===== src/rtl/aes_pkg.sv =====
// Shared constants, FSM state type and FIPS-197 reference vectors for the
// iterative AES-128 round sequencer and its benches.
package aes_pkg;

  localparam int unsigned AES_NR      = 10;
  localparam int unsigned AES_BLOCK_W = 128;
  localparam int unsigned AES_SEL_W   = 4;

  typedef enum logic [1:0] {
    IDLE  = 2'd0,
    ROUND = 2'd1,
    DONE  = 2'd2
  } seq_state_e;

  // FIPS-197 Appendix B worked example
  localparam logic [AES_BLOCK_W-1:0] FIPS_B_KEY  = 128'h2b7e151628aed2a6abf7158809cf4f3c;
  localparam logic [AES_BLOCK_W-1:0] FIPS_B_PT   = 128'h3243f6a8885a308d313198a2e0370734;
  localparam logic [AES_BLOCK_W-1:0] FIPS_B_CT   = 128'h3925841d02dc09fbdc118597196a0b32;

  // FIPS-197 Appendix C.1 AES-128 example
  localparam logic [AES_BLOCK_W-1:0] FIPS_C1_KEY = 128'h000102030405060708090a0b0c0d0e0f;
  localparam logic [AES_BLOCK_W-1:0] FIPS_C1_PT  = 128'h00112233445566778899aabbccddeeff;
  localparam logic [AES_BLOCK_W-1:0] FIPS_C1_CT  = 128'h69c4e0d86a7b0430d8cdb78070b4c55a;

endpackage


===== src/rtl/aes_round_sequencer.sv =====
// Iterative AES-128 encryption controller: owns the state register, steps the
// external round function one round per clock and applies AddRoundKey inline.
module aes_round_sequencer
  import aes_pkg::*;
#(
  parameter int unsigned NR      = AES_NR,
  parameter int unsigned BLOCK_W = AES_BLOCK_W,
  parameter int unsigned SEL_W   = AES_SEL_W
) (
  input  logic               clk,
  input  logic               rst_n,
  input  logic               in_valid,
  output logic               in_ready,
  input  logic [BLOCK_W-1:0] in_data,
  output logic [SEL_W-1:0]   rk_sel,
  input  logic [BLOCK_W-1:0] rk_data,
  output logic [BLOCK_W-1:0] rnd_state,
  output logic               rnd_last,
  input  logic [BLOCK_W-1:0] rnd_result,
  output logic               out_valid,
  input  logic               out_ready,
  output logic [BLOCK_W-1:0] out_data,
  output logic               busy
);

  seq_state_e         r_fsm;
  seq_state_e         w_fsm_nxt;
  logic [SEL_W-1:0]   r_cnt;
  logic [SEL_W-1:0]   w_cnt_nxt;
  logic [BLOCK_W-1:0] r_blk;
  logic [BLOCK_W-1:0] w_blk_nxt;
  logic               w_final;

  assign w_final   = (r_cnt == SEL_W'(NR));
  assign rnd_state = r_blk;
  assign out_data  = r_blk;

  // State, round counter and block register
  always_ff @(posedge clk) begin
    if (!rst_n) begin
      r_fsm <= IDLE;
      r_cnt <= '0;
      r_blk <= '0;
    end else begin
      r_fsm <= w_fsm_nxt;
      r_cnt <= w_cnt_nxt;
      r_blk <= w_blk_nxt;
    end
  end

  // Next-state and output decode; outputs depend only on r_fsm and r_cnt
  always_comb begin
    w_fsm_nxt = r_fsm;
    w_cnt_nxt = r_cnt;
    w_blk_nxt = r_blk;
    in_ready  = 1'b0;
    out_valid = 1'b0;
    busy      = 1'b0;
    rk_sel    = '0;
    rnd_last  = 1'b0;
    case (r_fsm)
      IDLE: begin
        in_ready = 1'b1;
        if (in_valid) begin
          w_blk_nxt = in_data ^ rk_data;
          w_cnt_nxt = SEL_W'(1);
          w_fsm_nxt = ROUND;
        end
      end
      ROUND: begin
        busy      = 1'b1;
        rk_sel    = r_cnt;
        rnd_last  = w_final;
        w_blk_nxt = rnd_result ^ rk_data;
        if (w_final) begin
          w_cnt_nxt = '0;
          w_fsm_nxt = DONE;
        end else begin
          w_cnt_nxt = r_cnt + SEL_W'(1);
        end
      end
      DONE: begin
        busy      = 1'b1;
        out_valid = 1'b1;
        if (out_ready) begin
          w_fsm_nxt = IDLE;
        end
      end
      default: begin
        w_fsm_nxt = IDLE;
        w_cnt_nxt = '0;
      end
    endcase
  end

endmodule


===== config.mk =====
export PLATFORM = ihp-sg13g2
export DESIGN_NAME = aes_round_sequencer
export DESIGN_NICKNAME = d
export VERILOG_FILES = /design/src/rtl/aes_pkg.sv /design/src/rtl/aes_round_sequencer.sv
export SDC_FILE = /design/constraint.sdc
export NUM_CORES = 1
export LEC_CHECK = 0
export ABC_AREA = 1
export BUFFER_PORTS_ARGS = -buffer_cell sg13g2_buf_2
export CORE_MARGIN = 17
export CORE_UTILIZATION = 51
export CTS_CLUSTER_DIAMETER = 50
export DETAILED_ROUTE_END_ITERATION = 6
export PLACE_DENSITY_LB_ADDON = 0.12
export SYNTH_ARGS = -nofsm -noshare
export SYNTH_HDL_FRONTEND = slang
export SYNTH_SLANG_ARGS = --single-unit

===== constraint.sdc =====
create_clock -name clk -period 2.7 [get_ports clk]
set_input_delay 0.135 -clock clk [delete_from_list [all_inputs] [get_ports clk]]
set_output_delay 0.135 -clock clk [all_outputs]
set_load 0.005 [all_outputs]

## Word level (Yosys, flattened, before mapping)

Cells that the tools add are included.
W data, S select, Z words.

- Output and inout port bits: 264
- Bits of input ports: 388
- Bits in registers: 134
- Logic and storage cells: 33

- Add/sub/neg operators: 1
- Reductions and logical operators: 6
- Eq/ne operators: 6
- Mux-type cells: 14
- Bitwise operators: 3

Operators by type and width:

| cell | count |
|---|---|
| $pmux W128 S2 | 1 |
| $xor A128 B128 Y128 | 2 |
| $mux W128 | 1 |
| $mux W4 | 3 |
| $pmux W4 S3 | 1 |
| $mux W2 | 3 |
| $ne A2 B2 Y1 const B | 3 |
| $pmux W2 S3 | 1 |
| $add A4 B1 Y4 const B | 1 |
| $eq A4 B4 Y1 const B | 1 |
| $mux W1 | 4 |
| $reduce_and A2 Y1 | 2 |
| $reduce_and A3 Y1 | 1 |
| $eq A2 B1 Y1 const B | 1 |
| $eq A2 B2 Y1 const B | 1 |
| $logic_not A2 Y1 | 1 |
| $reduce_bool A2 Y1 | 1 |
| $reduce_or A2 Y1 | 1 |
| $not A1 Y1 | 1 |

## Depth between registers and ports, before layout

Gate-level depths: netlist of the first run.

- Word-level depth: 3
- Gate-level depth with buffers: 10
- Gate-level depth less buffers: 7

## Worst setup path before layout of the first run

No wires, ideal clock.

- Path type: reg-to-reg
- Start point: reg r_fsm[0]
- End point: reg r_blk[64] (netlist: out_data[64])
- Slack: 1.791 ns
- Data required time: 2.579 ns
- Stages on the path, launching flop included: 9
- Buffers on the path: 4
- Data arrival time: 0.788 ns
- Setup time: 0.121 ns
- Cells stage by stage: dfrbpq_1 -> buf_8 -> nor2_2 -> a21oi_2 -> buf_8 -> buf_16 -> buf_8 -> o21ai_1 -> nor2_2

- Longest elaborated chain between the ends: 3
- Elaborated cells between the ends (all ways): 6
- Those cells by class: eq/ne (2); mux (1); reduce/logical (3)

Ends and longest elaborated chain:

| element | RTL line | source |
|---|---|---|
| from (decl) | aes_round_sequencer.sv:26 | `seq_state_e r_fsm;` |
| from (signal assigned) | aes_round_sequencer.sv:45 | `r_fsm <= w_fsm_nxt;` |
| $eq A2 B1 Y1 / $logic_not A2 Y1 (equally long branches) | aes_round_sequencer.sv:61 | `case (r_fsm)` |
| $reduce_bool A2 Y1 (no line) / $ne A2 B2 Y1 (equally long branches) | - |  |
| $reduce_and A2 Y1 (no line) | - |  |
| to (signal assigned) | aes_round_sequencer.sv:47 | `r_blk <= w_blk_nxt;` |
| to (decl) | aes_round_sequencer.sv:30 | `logic [BLOCK_W-1:0] r_blk;` |

Several ways; a longest one is shown, not always the timed one.
A chain may end at the register's enable or synchronous reset.

## Worst setup path in the final report of the first run

- Start point: reg r_fsm[0]
- End point: reg r_blk[7] (netlist: out_data[7])

Same word-level chain as after synthesis.

==> flow_summary.html, run 1 <==
<table>
<tr><th>Metric</th><th>Value</th></tr>
<tr><th colspan="2">Outcome</th></tr>
<tr><td>Result of the run</td><td>complete, but fails checks</td></tr>
<tr><td>Violations in the final reports</td><td>max-fanout violations</td></tr>
<tr><th colspan="2">Routing</th></tr>
<tr><td>Drt first pass iters</td><td>5</td></tr>
<tr><td>Vias per cell</td><td>5.45</td></tr>
<tr><td>Sum of routed wire length over all layers</td><td>61300 µm</td></tr>
<tr><td>Remaining antenna violation count after routing</td><td>0</td></tr>
<tr><td>WL/cell</td><td>26.9 µm</td></tr>
<tr><td>DRC viols</td><td>0</td></tr>
<tr><td>Via count</td><td>12415</td></tr>
<tr><td>Count of routing violations after the opening detailed-route iteration</td><td>755</td></tr>
<tr><th colspan="2">Global routing</th></tr>
<tr><td>Tot GR Track Use</td><td>15.5%</td></tr>
<tr><td>First-pass GRT wire length</td><td>89700 µm</td></tr>
<tr><td>Global route total overflow</td><td>0</td></tr>
<tr><td>Pin count of the biggest net entering global routing</td><td>17</td></tr>
<tr><td>Initial antenna violation count</td><td>0</td></tr>
<tr><td>Vias in the first global route</td><td>12367</td></tr>
<tr><th colspan="2">Timing</th></tr>
<tr><td>Worst slew margin relative to its limit</td><td>90.7%</td></tr>
<tr><td>Post-route minimum period</td><td>1870 ps</td></tr>
<tr><td>Final slew viol count</td><td>0</td></tr>
<tr><td>Total Neg Setup Slack</td><td>0 ps</td></tr>
<tr><td>Clock Skews</td><td>5.77 ps</td></tr>
<tr><td>Max-fanout violation count</td><td>1</td></tr>
<tr><td>Total setup violations reported at the end of the flow</td><td>0</td></tr>
<tr><td>Tcrit/Tclk final</td><td>69.1%</td></tr>
<tr><td>Slew at the pin closest to its max-slew limit</td><td>234 ps</td></tr>
<tr><td>Highest attainable clock frequency</td><td>536 MHz</td></tr>
<tr><td>Endpoints failing hold</td><td>0</td></tr>
<tr><td>RSZ-0062 raised after global routing</td><td>no</td></tr>
<tr><th colspan="2">CTS</th></tr>
<tr><td>Post-CTS Setup Bufs</td><td>0</td></tr>
<tr><td>CTS clock-pin slew for the worst setup and hold paths</td><td>20 ps</td></tr>
<tr><td>Clock root buffer</td><td>sg13g2_buf_8</td></tr>
<tr><td>Hold-fix buffers, CTS</td><td>95</td></tr>
<tr><td>Clock sink count</td><td>134</td></tr>
<tr><td>Worst-Skew Late Latency</td><td>360 ps</td></tr>
<tr><td>CTS tree</td><td>done</td></tr>
<tr><td>PostCTS Resize Cnt</td><td>0</td></tr>
<tr><td>Longest Clk Path Bufs</td><td>3</td></tr>
<tr><td>Htree depth</td><td>5</td></tr>
<tr><td>Number of buffers created by CTS</td><td>49</td></tr>
<tr><th colspan="2">Logic synthesis</th></tr>
<tr><td>Largest area contributor in the synthesized netlist</td><td>sg13g2_dfrbpq_1</td></tr>
<tr><td>Most common library cells after synthesis</td><td>sg13g2_nand3_1 (259), sg13g2_nand2_1 (233), sg13g2_nor2_1 (217)</td></tr>
<tr><td>Synth cell types</td><td>21</td></tr>
<tr><td>Synth top area cells</td><td>sg13g2_dfrbpq_1 (36%), sg13g2_nand3_1 (13%), sg13g2_nand2_1 (9.2%)</td></tr>
<tr><td>Number of standard cells after synthesis</td><td>1429</td></tr>
<tr><td>Post-synth top area share</td><td>35.8%</td></tr>
<tr><td>Ys flop type</td><td>sg13g2_dfrbpq_1</td></tr>
<tr><td>Synth warn</td><td>1</td></tr>
<tr><td>Post-synthesis sequential area ratio</td><td>35.8%</td></tr>
<tr><td>Netlist area before placement</td><td>0.0183 mm²</td></tr>
<tr><td>Mean instance size in the synthesized netlist</td><td>12.8 µm²</td></tr>
<tr><td>Most common cell in the synthesized netlist</td><td>sg13g2_nand3_1</td></tr>
<tr><td>Number of synthesized register bits</td><td>134</td></tr>
<tr><th colspan="2">Flow run</th></tr>
<tr><td>Max-Cap Viols</td><td>0</td></tr>
<tr><th colspan="2">Floorplanning</th></tr>
<tr><td>Core region area</td><td>0.0350 mm²</td></tr>
<tr><td>Number of tap cells added at floorplan</td><td>0</td></tr>
<tr><td>Initial core utilization</td><td>52.3%</td></tr>
<tr><td>Top Ports</td><td>652</td></tr>
<tr><td>Horizontal extent of the die</td><td>224 µm</td></tr>
<tr><td>Area enclosed by the die boundary</td><td>0.0500 mm²</td></tr>
<tr><td>Vertical extent of the die</td><td>224 µm</td></tr>
<tr><td>Row count</td><td>49</td></tr>
<tr><th colspan="2">Pwr</th></tr>
<tr><td>Leakage Power</td><td>0.740 µW</td></tr>
<tr><td>Worst vdd rail ir drop</td><td>8.89 mV</td></tr>
<tr><td>Total power divided by cell area</td><td>256 mW/mm²</td></tr>
<tr><th colspan="2">Final layout</th></tr>
<tr><td>Area delta synth-&gt;final</td><td>44.9%</td></tr>
<tr><td>Post-layout net count</td><td>2662</td></tr>
<tr><td>Post-route design area</td><td>0.0266 mm²</td></tr>
<tr><td>Diode insertion count for antenna repair</td><td>0</td></tr>
<tr><td>Share of cells above drive strength 1</td><td>34.5%</td></tr>
<tr><td>Non-filler instance count after layout</td><td>2278</td></tr>
<tr><th colspan="2">Placed design</th></tr>
<tr><td>Placed wire-length estimate</td><td>50500 µm</td></tr>
<tr><td>Post-Place Cell Area</td><td>0.0235 mm²</td></tr>
<tr><td>Cell count after placement</td><td>2128</td></tr>
<tr><td>Final weighted congestion of routability-driven global placement</td><td>0.651</td></tr>
<tr><td>Port bufs</td><td>651</td></tr>
<tr><th colspan="2">Critical path</th></tr>
<tr><td>Most Frequent Cell on Critical Path</td><td>sg13g2_buf_1</td></tr>
<tr><td>Largest delay contributor family on the critical path</td><td>buffers and inverters</td></tr>
<tr><td>Peak fanout along the critical path</td><td>8</td></tr>
<tr><td>Slowest cell delay on critical path</td><td>380 ps</td></tr>
<tr><td>Master of the slowest instance on the critical path</td><td>sg13g2_dlygate4sd3_1</td></tr>
<tr><td>Crit path DAT</td><td>2110 ps</td></tr>
<tr><td>Required arrival time at the worst endpoint</td><td>2950 ps</td></tr>
<tr><td>Crit. End Element</td><td>register</td></tr>
<tr><td>Type of the worst setup path</td><td>reg -&gt; reg</td></tr>
<tr><td>Ordered cell list for the critical path</td><td>buf_1, nor2_2, a21oi_2, buf_1, buf_1, buf_1, nand2_1, nor2_1, nor2_1, dlygate4sd3_1</td></tr>
<tr><td>Crit start category</td><td>register</td></tr>
<tr><td>Combined buffer and inverter count along the critical path</td><td>5</td></tr>
<tr><th colspan="2">Min path</th></tr>
<tr><td>Hold crit path type</td><td>in -&gt; reg</td></tr>
</table>
## cell type report
| type | count | area, µm² |
|---|---|---|
| clock buffers | 49 | 1500 |
| fillers | 1631 | 8480 |
| repair buffers | 878 | 8420 |
| clock inverters | 6 | 32.7 |
| multi-input cells | 1061 | 8960 |
| tie cells | 134 | 973 |
| inverters | 16 | 94.3 |
| flip-flops and latches | 134 | 6560 |
## metal layers
metal	up-vias	wire length [µm]	global-route usage (%)
Metal3	404	27100	24.5
Metal1	6310	-	-
Metal2	5697	31400	38.7
Metal5	-	39	0
Metal4	4	2730	0.600
## sequential cells by signal (all words and copies together), names as in the netlist
register  flops
out_data    128
r_cnt         4
r_fsm         2
## final timing paths
| check | start | end | slack, ps | cells past startpoint |
|---|---|---|---|---|
| max | r_fsm[0] | out_data[7] | 830 | 10 |
| max reg2reg | r_fsm[0] | out_data[7] | 830 | 10 |
| min | rk_data[17] | out_data[17] | 20 | 4 |
| min reg2reg | r_cnt[1] | r_cnt[1] | 350 | 2 |
## worst min-delay path: cells and delay by family
kind | cells | cell delay [ps]
AO/OA/AOI/OAI | 1 | 30
buffers and inverters | 1 | 60
AND/OR/NAND/NOR | 2 | 120
## cells in the final DEF (no fill, tap or decap)
| cell | n |
|---|---|
| sg13g2_nand2b_1 | 2 |
| sg13g2_dfrbpq_1 | 134 |
| sg13g2_nor2_1 | 217 |
| sg13g2_buf_1 | 131 |
| sg13g2_a22oi_1 | 1 |
| sg13g2_inv_2 | 1 |
| sg13g2_buf_16 | 16 |
| sg13g2_nor2_2 | 41 |
| sg13g2_nand2_1 | 233 |
| sg13g2_a21oi_1 | 135 |
| sg13g2_a21oi_2 | 1 |
| sg13g2_nand2_2 | 41 |
| sg13g2_tiehi | 134 |
| sg13g2_buf_8 | 33 |
| sg13g2_nor3_1 | 1 |
| sg13g2_dlygate4sd3_1 | 95 |
| sg13g2_nand3_1 | 259 |
| sg13g2_inv_1 | 20 |
| sg13g2_o21ai_1 | 130 |
| sg13g2_inv_4 | 1 |
| sg13g2_buf_2 | 652 |
## metrics by stage
stage	power, µW	setup WS, ps	util [%]	hold slack (ps)
floorplan	3720	1790	-	272
global placement	4170	1040	67.0	332
detailed placement	4200	983	67.0	335
CTS	6790	835	75.8	0.376
global route	7040	659	75.8	2.37
finish	6790	835	75.8	16.4
## where the power goes
part           switching (µW)  total [µW]  internal, µW
Clock                     724        2480          1760
Sequential                129        3040          2920
Combinational             643        1260           617
Total                    1500        6790          5290
## logic make-up after synthesis
group                  share of synthesized area (%)
and+or+nand+nor                                 35.7
AOI/OAI and AO/OA                               13.3
buffers and inverters                           15.2
DFF                                             35.8
other                                         0.0396
Note: power is estimated with default switching activity, not from simulation.
==> run 2: changes to the inputs <==
--- a/config.mk
+++ b/config.mk
@@ -5,10 +5,10 @@
 export SDC_FILE = /design/constraint.sdc
 export NUM_CORES = 1
 export LEC_CHECK = 0
-export ABC_AREA = 1
+export ABC_AREA = 0
 export BUFFER_PORTS_ARGS = -buffer_cell sg13g2_buf_2
 export CORE_MARGIN = 17
-export CORE_UTILIZATION = 51
+export CORE_UTILIZATION = 40
 export CTS_CLUSTER_DIAMETER = 50
 export DETAILED_ROUTE_END_ITERATION = 6
 export PLACE_DENSITY_LB_ADDON = 0.12
==> constraint.sdc (replaced) <==
create_clock -name clk -period 1.5 [get_ports clk]
set_input_delay 0.075 -clock clk [delete_from_list [all_inputs] [get_ports clk]]
set_output_delay 0.075 -clock clk [all_outputs]
set_load 0.005 [all_outputs]
==> flow_summary.html, run 2 <==
<table>
<tr><th>Metric</th><th>Value</th></tr>
<tr><th colspan="2">Global routing</th></tr>
<tr><td>Vias in the first global route</td><td>9677 (was 12367)</td></tr>
<tr><td>Pin count of the biggest net entering global routing</td><td>17 (unchanged)</td></tr>
<tr><td>Global route total overflow</td><td>0 (unchanged)</td></tr>
<tr><td>Tot GR Track Use</td><td>13.0% (was 15.5%)</td></tr>
<tr><td>Initial antenna violation count</td><td>0 (unchanged)</td></tr>
<tr><td>First-pass GRT wire length</td><td>76100 µm (was 89700 µm)</td></tr>
<tr><th colspan="2">Pwr</th></tr>
<tr><td>Fraction of power spent switching nets</td><td>19.6% (was 22.0%)</td></tr>
<tr><td>Combinational power share</td><td>18.0% (was 18.6%)</td></tr>
<tr><td>Leakage Power</td><td>0.960 µW (was 0.740 µW)</td></tr>
<tr><td>Worst vdd rail ir drop</td><td>6.55 mV (was 8.89 mV)</td></tr>
<tr><td>Sw power</td><td>2370 µW (was 1500 µW)</td></tr>
<tr><td>Proportion of power drawn by flip-flops and latches</td><td>45.1% (was 44.8%)</td></tr>
<tr><td>Total power divided by cell area</td><td>477 mW/mm² (was 256 mW/mm²)</td></tr>
<tr><td>Tot Pwr</td><td>12100 µW (was 6790 µW)</td></tr>
<tr><td>Clock network fraction of total power</td><td>36.9% (was 36.6%)</td></tr>
<tr><td>Int Power</td><td>9770 µW (was 5290 µW)</td></tr>
<tr><th colspan="2">Logic synthesis</th></tr>
<tr><td>Synth warn</td><td>1 (unchanged)</td></tr>
<tr><td>Most common library cells after synthesis</td><td>sg13g2_dfrbpq_1 (134), sg13g2_buf_1 (131), sg13g2_o21ai_1 (131) (was sg13g2_nand3_1 (259), sg13g2_nand2_1 (233), sg13g2_nor2_1 (217))</td></tr>
<tr><td>Synth top area cells</td><td>sg13g2_dfrbpq_1 (44%), sg13g2_mux2_1 (15%), sg13g2_xnor2_1 (12%) (was sg13g2_dfrbpq_1 (36%), sg13g2_nand3_1 (13%), sg13g2_nand2_1 (9.2%))</td></tr>
<tr><td>Number of standard cells after synthesis</td><td>864 (was 1429)</td></tr>
<tr><td>Synth cell types</td><td>25 (was 21)</td></tr>
<tr><td>Ys flop type</td><td>sg13g2_dfrbpq_1 (unchanged)</td></tr>
<tr><td>Mean instance size in the synthesized netlist</td><td>17.4 µm² (was 12.8 µm²)</td></tr>
<tr><td>Post-synth top area share</td><td>43.7% (was 35.8%)</td></tr>
<tr><td>Number of synthesized register bits</td><td>134 (unchanged)</td></tr>
<tr><td>Netlist area before placement</td><td>0.0150 mm² (was 0.0183 mm²)</td></tr>
<tr><td>Largest area contributor in the synthesized netlist</td><td>sg13g2_dfrbpq_1 (unchanged)</td></tr>
<tr><td>Most common cell in the synthesized netlist</td><td>sg13g2_dfrbpq_1 (was sg13g2_nand3_1)</td></tr>
<tr><td>Post-synthesis sequential area ratio</td><td>43.7% (was 35.8%)</td></tr>
<tr><th colspan="2">Floorplanning</th></tr>
<tr><td>Row count</td><td>50 (was 49)</td></tr>
<tr><td>Number of tap cells added at floorplan</td><td>0 (unchanged)</td></tr>
<tr><td>Top Ports</td><td>652 (unchanged)</td></tr>
<tr><td>Initial core utilization</td><td>41.1% (was 52.3%)</td></tr>
<tr><td>Area enclosed by the die boundary</td><td>0.0519 mm² (was 0.0500 mm²)</td></tr>
<tr><td>Core region area</td><td>0.0366 mm² (was 0.0350 mm²)</td></tr>
<tr><td>Horizontal extent of the die</td><td>228 µm (was 224 µm)</td></tr>
<tr><td>Vertical extent of the die</td><td>228 µm (was 224 µm)</td></tr>
<tr><th colspan="2">Final layout</th></tr>
<tr><td>Area used by sequential logic in the layout</td><td>0.00656 mm² (unchanged)</td></tr>
<tr><td>Leading cell type in the layout, fill and taps excluded</td><td>sg13g2_buf_2 (unchanged)</td></tr>
<tr><td>Diode insertion count for antenna repair</td><td>0 (unchanged)</td></tr>
<tr><td>Post-route design area</td><td>0.0254 mm² (was 0.0266 mm²)</td></tr>
<tr><td>Area delta synth-&gt;final</td><td>69.4% (was 44.9%)</td></tr>
<tr><td>Post-layout net count</td><td>2179 (was 2662)</td></tr>
<tr><td>Filler cell count</td><td>1622 (was 1631)</td></tr>
<tr><td>Flip-flop count of the largest register, all copies and words added</td><td>128 (unchanged)</td></tr>
<tr><td>Most frequent cells in the layout</td><td>sg13g2_buf_2 (666), sg13g2_dlygate4sd3_1 (193), sg13g2_dfrbpq_1 (134), sg13g2_tiehi (134), sg13g2_o21ai_1 (131) (was sg13g2_buf_2 (652), sg13g2_nand3_1 (259), sg13g2_nand2_1 (233))</td></tr>
<tr><td>Share of cells above drive strength 1</td><td>40.6% (was 34.5%)</td></tr>
<tr><td>Area occupied by multi-input gates</td><td>0.00662 mm² (was 0.00896 mm²)</td></tr>
<tr><td>Final Util</td><td>69.6% (was 75.8%)</td></tr>
<tr><th colspan="2">Timing</th></tr>
<tr><td>Endpoints failing hold</td><td>0 (unchanged)</td></tr>
<tr><td>Total setup violations reported at the end of the flow</td><td>0 (unchanged)</td></tr>
<tr><td>Worst slew margin relative to its limit</td><td>89.4% (was 90.7%)</td></tr>
<tr><td>Total Neg Setup Slack</td><td>0 ps (unchanged)</td></tr>
<tr><td>Slew at the pin closest to its max-slew limit</td><td>267 ps (was 234 ps)</td></tr>
<tr><td>Post-route minimum period</td><td>1430 ps (was 1870 ps)</td></tr>
<tr><td>Highest attainable clock frequency</td><td>702 MHz (was 536 MHz)</td></tr>
<tr><td>Clock Skews</td><td>7.43 ps (was 5.77 ps)</td></tr>
<tr><td>Tcrit/Tclk final</td><td>95.0% (was 69.1%)</td></tr>
<tr><td>RSZ-0062 raised after global routing</td><td>yes (was no)</td></tr>
<tr><td>Max-fanout violation count</td><td>1 (unchanged)</td></tr>
<tr><td>Hold Slack</td><td>12.2 ps (was 16.4 ps)</td></tr>
<tr><td>Final slew viol count</td><td>0 (unchanged)</td></tr>
<tr><th colspan="2">Routing</th></tr>
<tr><td>Routed wire length on Metal3</td><td>24800 µm (was 27100 µm)</td></tr>
<tr><td>WL/cell</td><td>29.9 µm (was 26.9 µm)</td></tr>
<tr><td>Metal4 WL</td><td>1130 µm (was 2730 µm)</td></tr>
<tr><td>Drt first pass iters</td><td>4 (was 5)</td></tr>
<tr><td>Count of routing violations after the opening detailed-route iteration</td><td>482 (was 755)</td></tr>
<tr><td>Remaining antenna violation count after routing</td><td>0 (unchanged)</td></tr>
<tr><td>DRC viols</td><td>0 (unchanged)</td></tr>
<tr><td>Via count</td><td>8987 (was 12415)</td></tr>
<tr><td>Sum of routed wire length over all layers</td><td>53600 µm (was 61300 µm)</td></tr>
<tr><td>Length of routed wiring on Metal2</td><td>27700 µm (was 31400 µm)</td></tr>
<tr><td>Vias per cell</td><td>5.01 (was 5.45)</td></tr>
<tr><th colspan="2">Placed design</th></tr>
<tr><td>Placed wire-length estimate</td><td>41600 µm (was 50500 µm)</td></tr>
<tr><td>Port bufs</td><td>651 (unchanged)</td></tr>
<tr><td>Post-Place Cell Area</td><td>0.0207 mm² (was 0.0235 mm²)</td></tr>
<tr><td>Final weighted congestion of routability-driven global placement</td><td>0.641 (was 0.651)</td></tr>
<tr><th colspan="2">Critical path</th></tr>
<tr><td>Required arrival time at the worst endpoint</td><td>1740 ps (was 2950 ps)</td></tr>
<tr><td>Type of the worst setup path</td><td>reg -&gt; reg (unchanged)</td></tr>
<tr><td>Crit path DAT</td><td>1660 ps (was 2110 ps)</td></tr>
<tr><td>Peak fanout along the critical path</td><td>8 (unchanged)</td></tr>
<tr><td>Crit start category</td><td>register (unchanged)</td></tr>
<tr><td>Crit. End Element</td><td>register (unchanged)</td></tr>
<tr><th colspan="2">CTS</th></tr>
<tr><td>Worst-Skew Late Latency</td><td>370 ps (was 360 ps)</td></tr>
<tr><td>Clock sink count</td><td>134 (unchanged)</td></tr>
<tr><td>Number of buffers created by CTS</td><td>49 (unchanged)</td></tr>
<tr><td>Clock root buffer</td><td>sg13g2_buf_8 (unchanged)</td></tr>
<tr><td>CTS tree</td><td>done (unchanged)</td></tr>
<tr><td>Post-CTS Setup Bufs</td><td>0 (unchanged)</td></tr>
<tr><td>CTS clock-pin slew for the worst setup and hold paths</td><td>30 ps (was 20 ps)</td></tr>
<tr><td>Htree depth</td><td>5 (unchanged)</td></tr>
<tr><td>Longest Clk Path Bufs</td><td>3 (unchanged)</td></tr>
<tr><th colspan="2">Outcome</th></tr>
<tr><td>Result of the run</td><td>complete, but fails checks (unchanged)</td></tr>
<tr><td>Violations in the final reports</td><td>max-fanout violations (unchanged)</td></tr>
<tr><th colspan="2">Min path</th></tr>
<tr><td>Hold crit path type</td><td>in -&gt; reg (unchanged)</td></tr>
<tr><th colspan="2">Flow run</th></tr>
<tr><td>Max-Cap Viols</td><td>0 (unchanged)</td></tr>
</table>
-- run 2: cell types whose count changed after synthesis, sizes merged, moves of 2 or more --
cell,before,now
nand3,259,2
nor2,258,8
nand2,274,129
xnor2,0,129
mux2,0,128
a21oi,136,9
buf,217,175
inv,16,6
and2,0,2
nor2b,0,2
or2,0,2
-- run 2: worst paths after layout --
check / start / to / slack [ps] / cells after the start
setup / recovery: r_fsm[1] / out_data[37] / 70 / 7
hold / removal: in_data[100] / out_data[100] / 10 / 4
setup reg to reg: r_fsm[1] / out_data[37] / 70 / 7
hold reg to reg: out_data[24] / out_data[24] / 300 / 2
-- run 2: final cells by class --
class                   count  share of cell area (%)
tie cells                 134                    3.82
clock buffers              49                    5.91
flip-flops and latches    134                    25.8
clock inverters             6                   0.128
repair buffers            918                    38.2
multi-input cells         548                    26.0
inverters                   6                   0.128
-- run 2: cell families after synthesis --
kind of cell	after synthesis	synth area share, %
flip-flops	134	43.7
AND/OR/NAND/NOR	149	7.48
buffers and inverters	181	12.2
XOR/XNOR	129	12.5
multiplexers	128	15.5
AO/OA/AOI/OAI	142	8.64
other	1	0.0483
-- run 2: metrics by stage --
step / setup slack (ps) / instances
3_5_place_dp: 209 / 1547
5_1_grt: -0.115 / 1795
3_3_place_gp: 240 / 1546
6_report: 74.7 / 1795
2_1_floorplan: 519 / 997
4_1_cts: 20.0 / 1796
-- run 2: repair_timing --
item,in CTS,in global routing
gates resized for setup,0,3
endpoints found under the setup margin,0,5
hold buffers,194,0
hold endpoints to repair,133,0
-- run 2: worst max-delay path, cell delays in order (launching register included) --
cell	delay, ps
sg13g2_dfrbpq_1	200
sg13g2_nand2b_2	120
sg13g2_buf_8	90
sg13g2_buf_2	140
sg13g2_mux2_1	190
sg13g2_xnor2_1	80
sg13g2_dlygate4sd3_1	380
sg13g2_o21ai_1	80
-- run 2: per-layer routing --
layer / share of wire (%) / global-route usage [%] / vias to the layer above
Metal5: 0.0093 / 0 / -
Metal4: 2.1 / 0.143 / 2
Metal3: 46 / 21.5 / 161
Metal2: 52 / 31.5 / 4252
Metal1: - / - / 4572
-- run 2: power by group through the flow --
stage,clock (µW),sequential (µW),combinational [µW]
2_1_floorplan,0,5420,962
3_3_place_gp,0,5510,1770
3_5_place_dp,0,5510,1780
4_1_cts,4530,5480,2150
5_1_grt,4710,5520,2330
6_report,4480,5480,2180
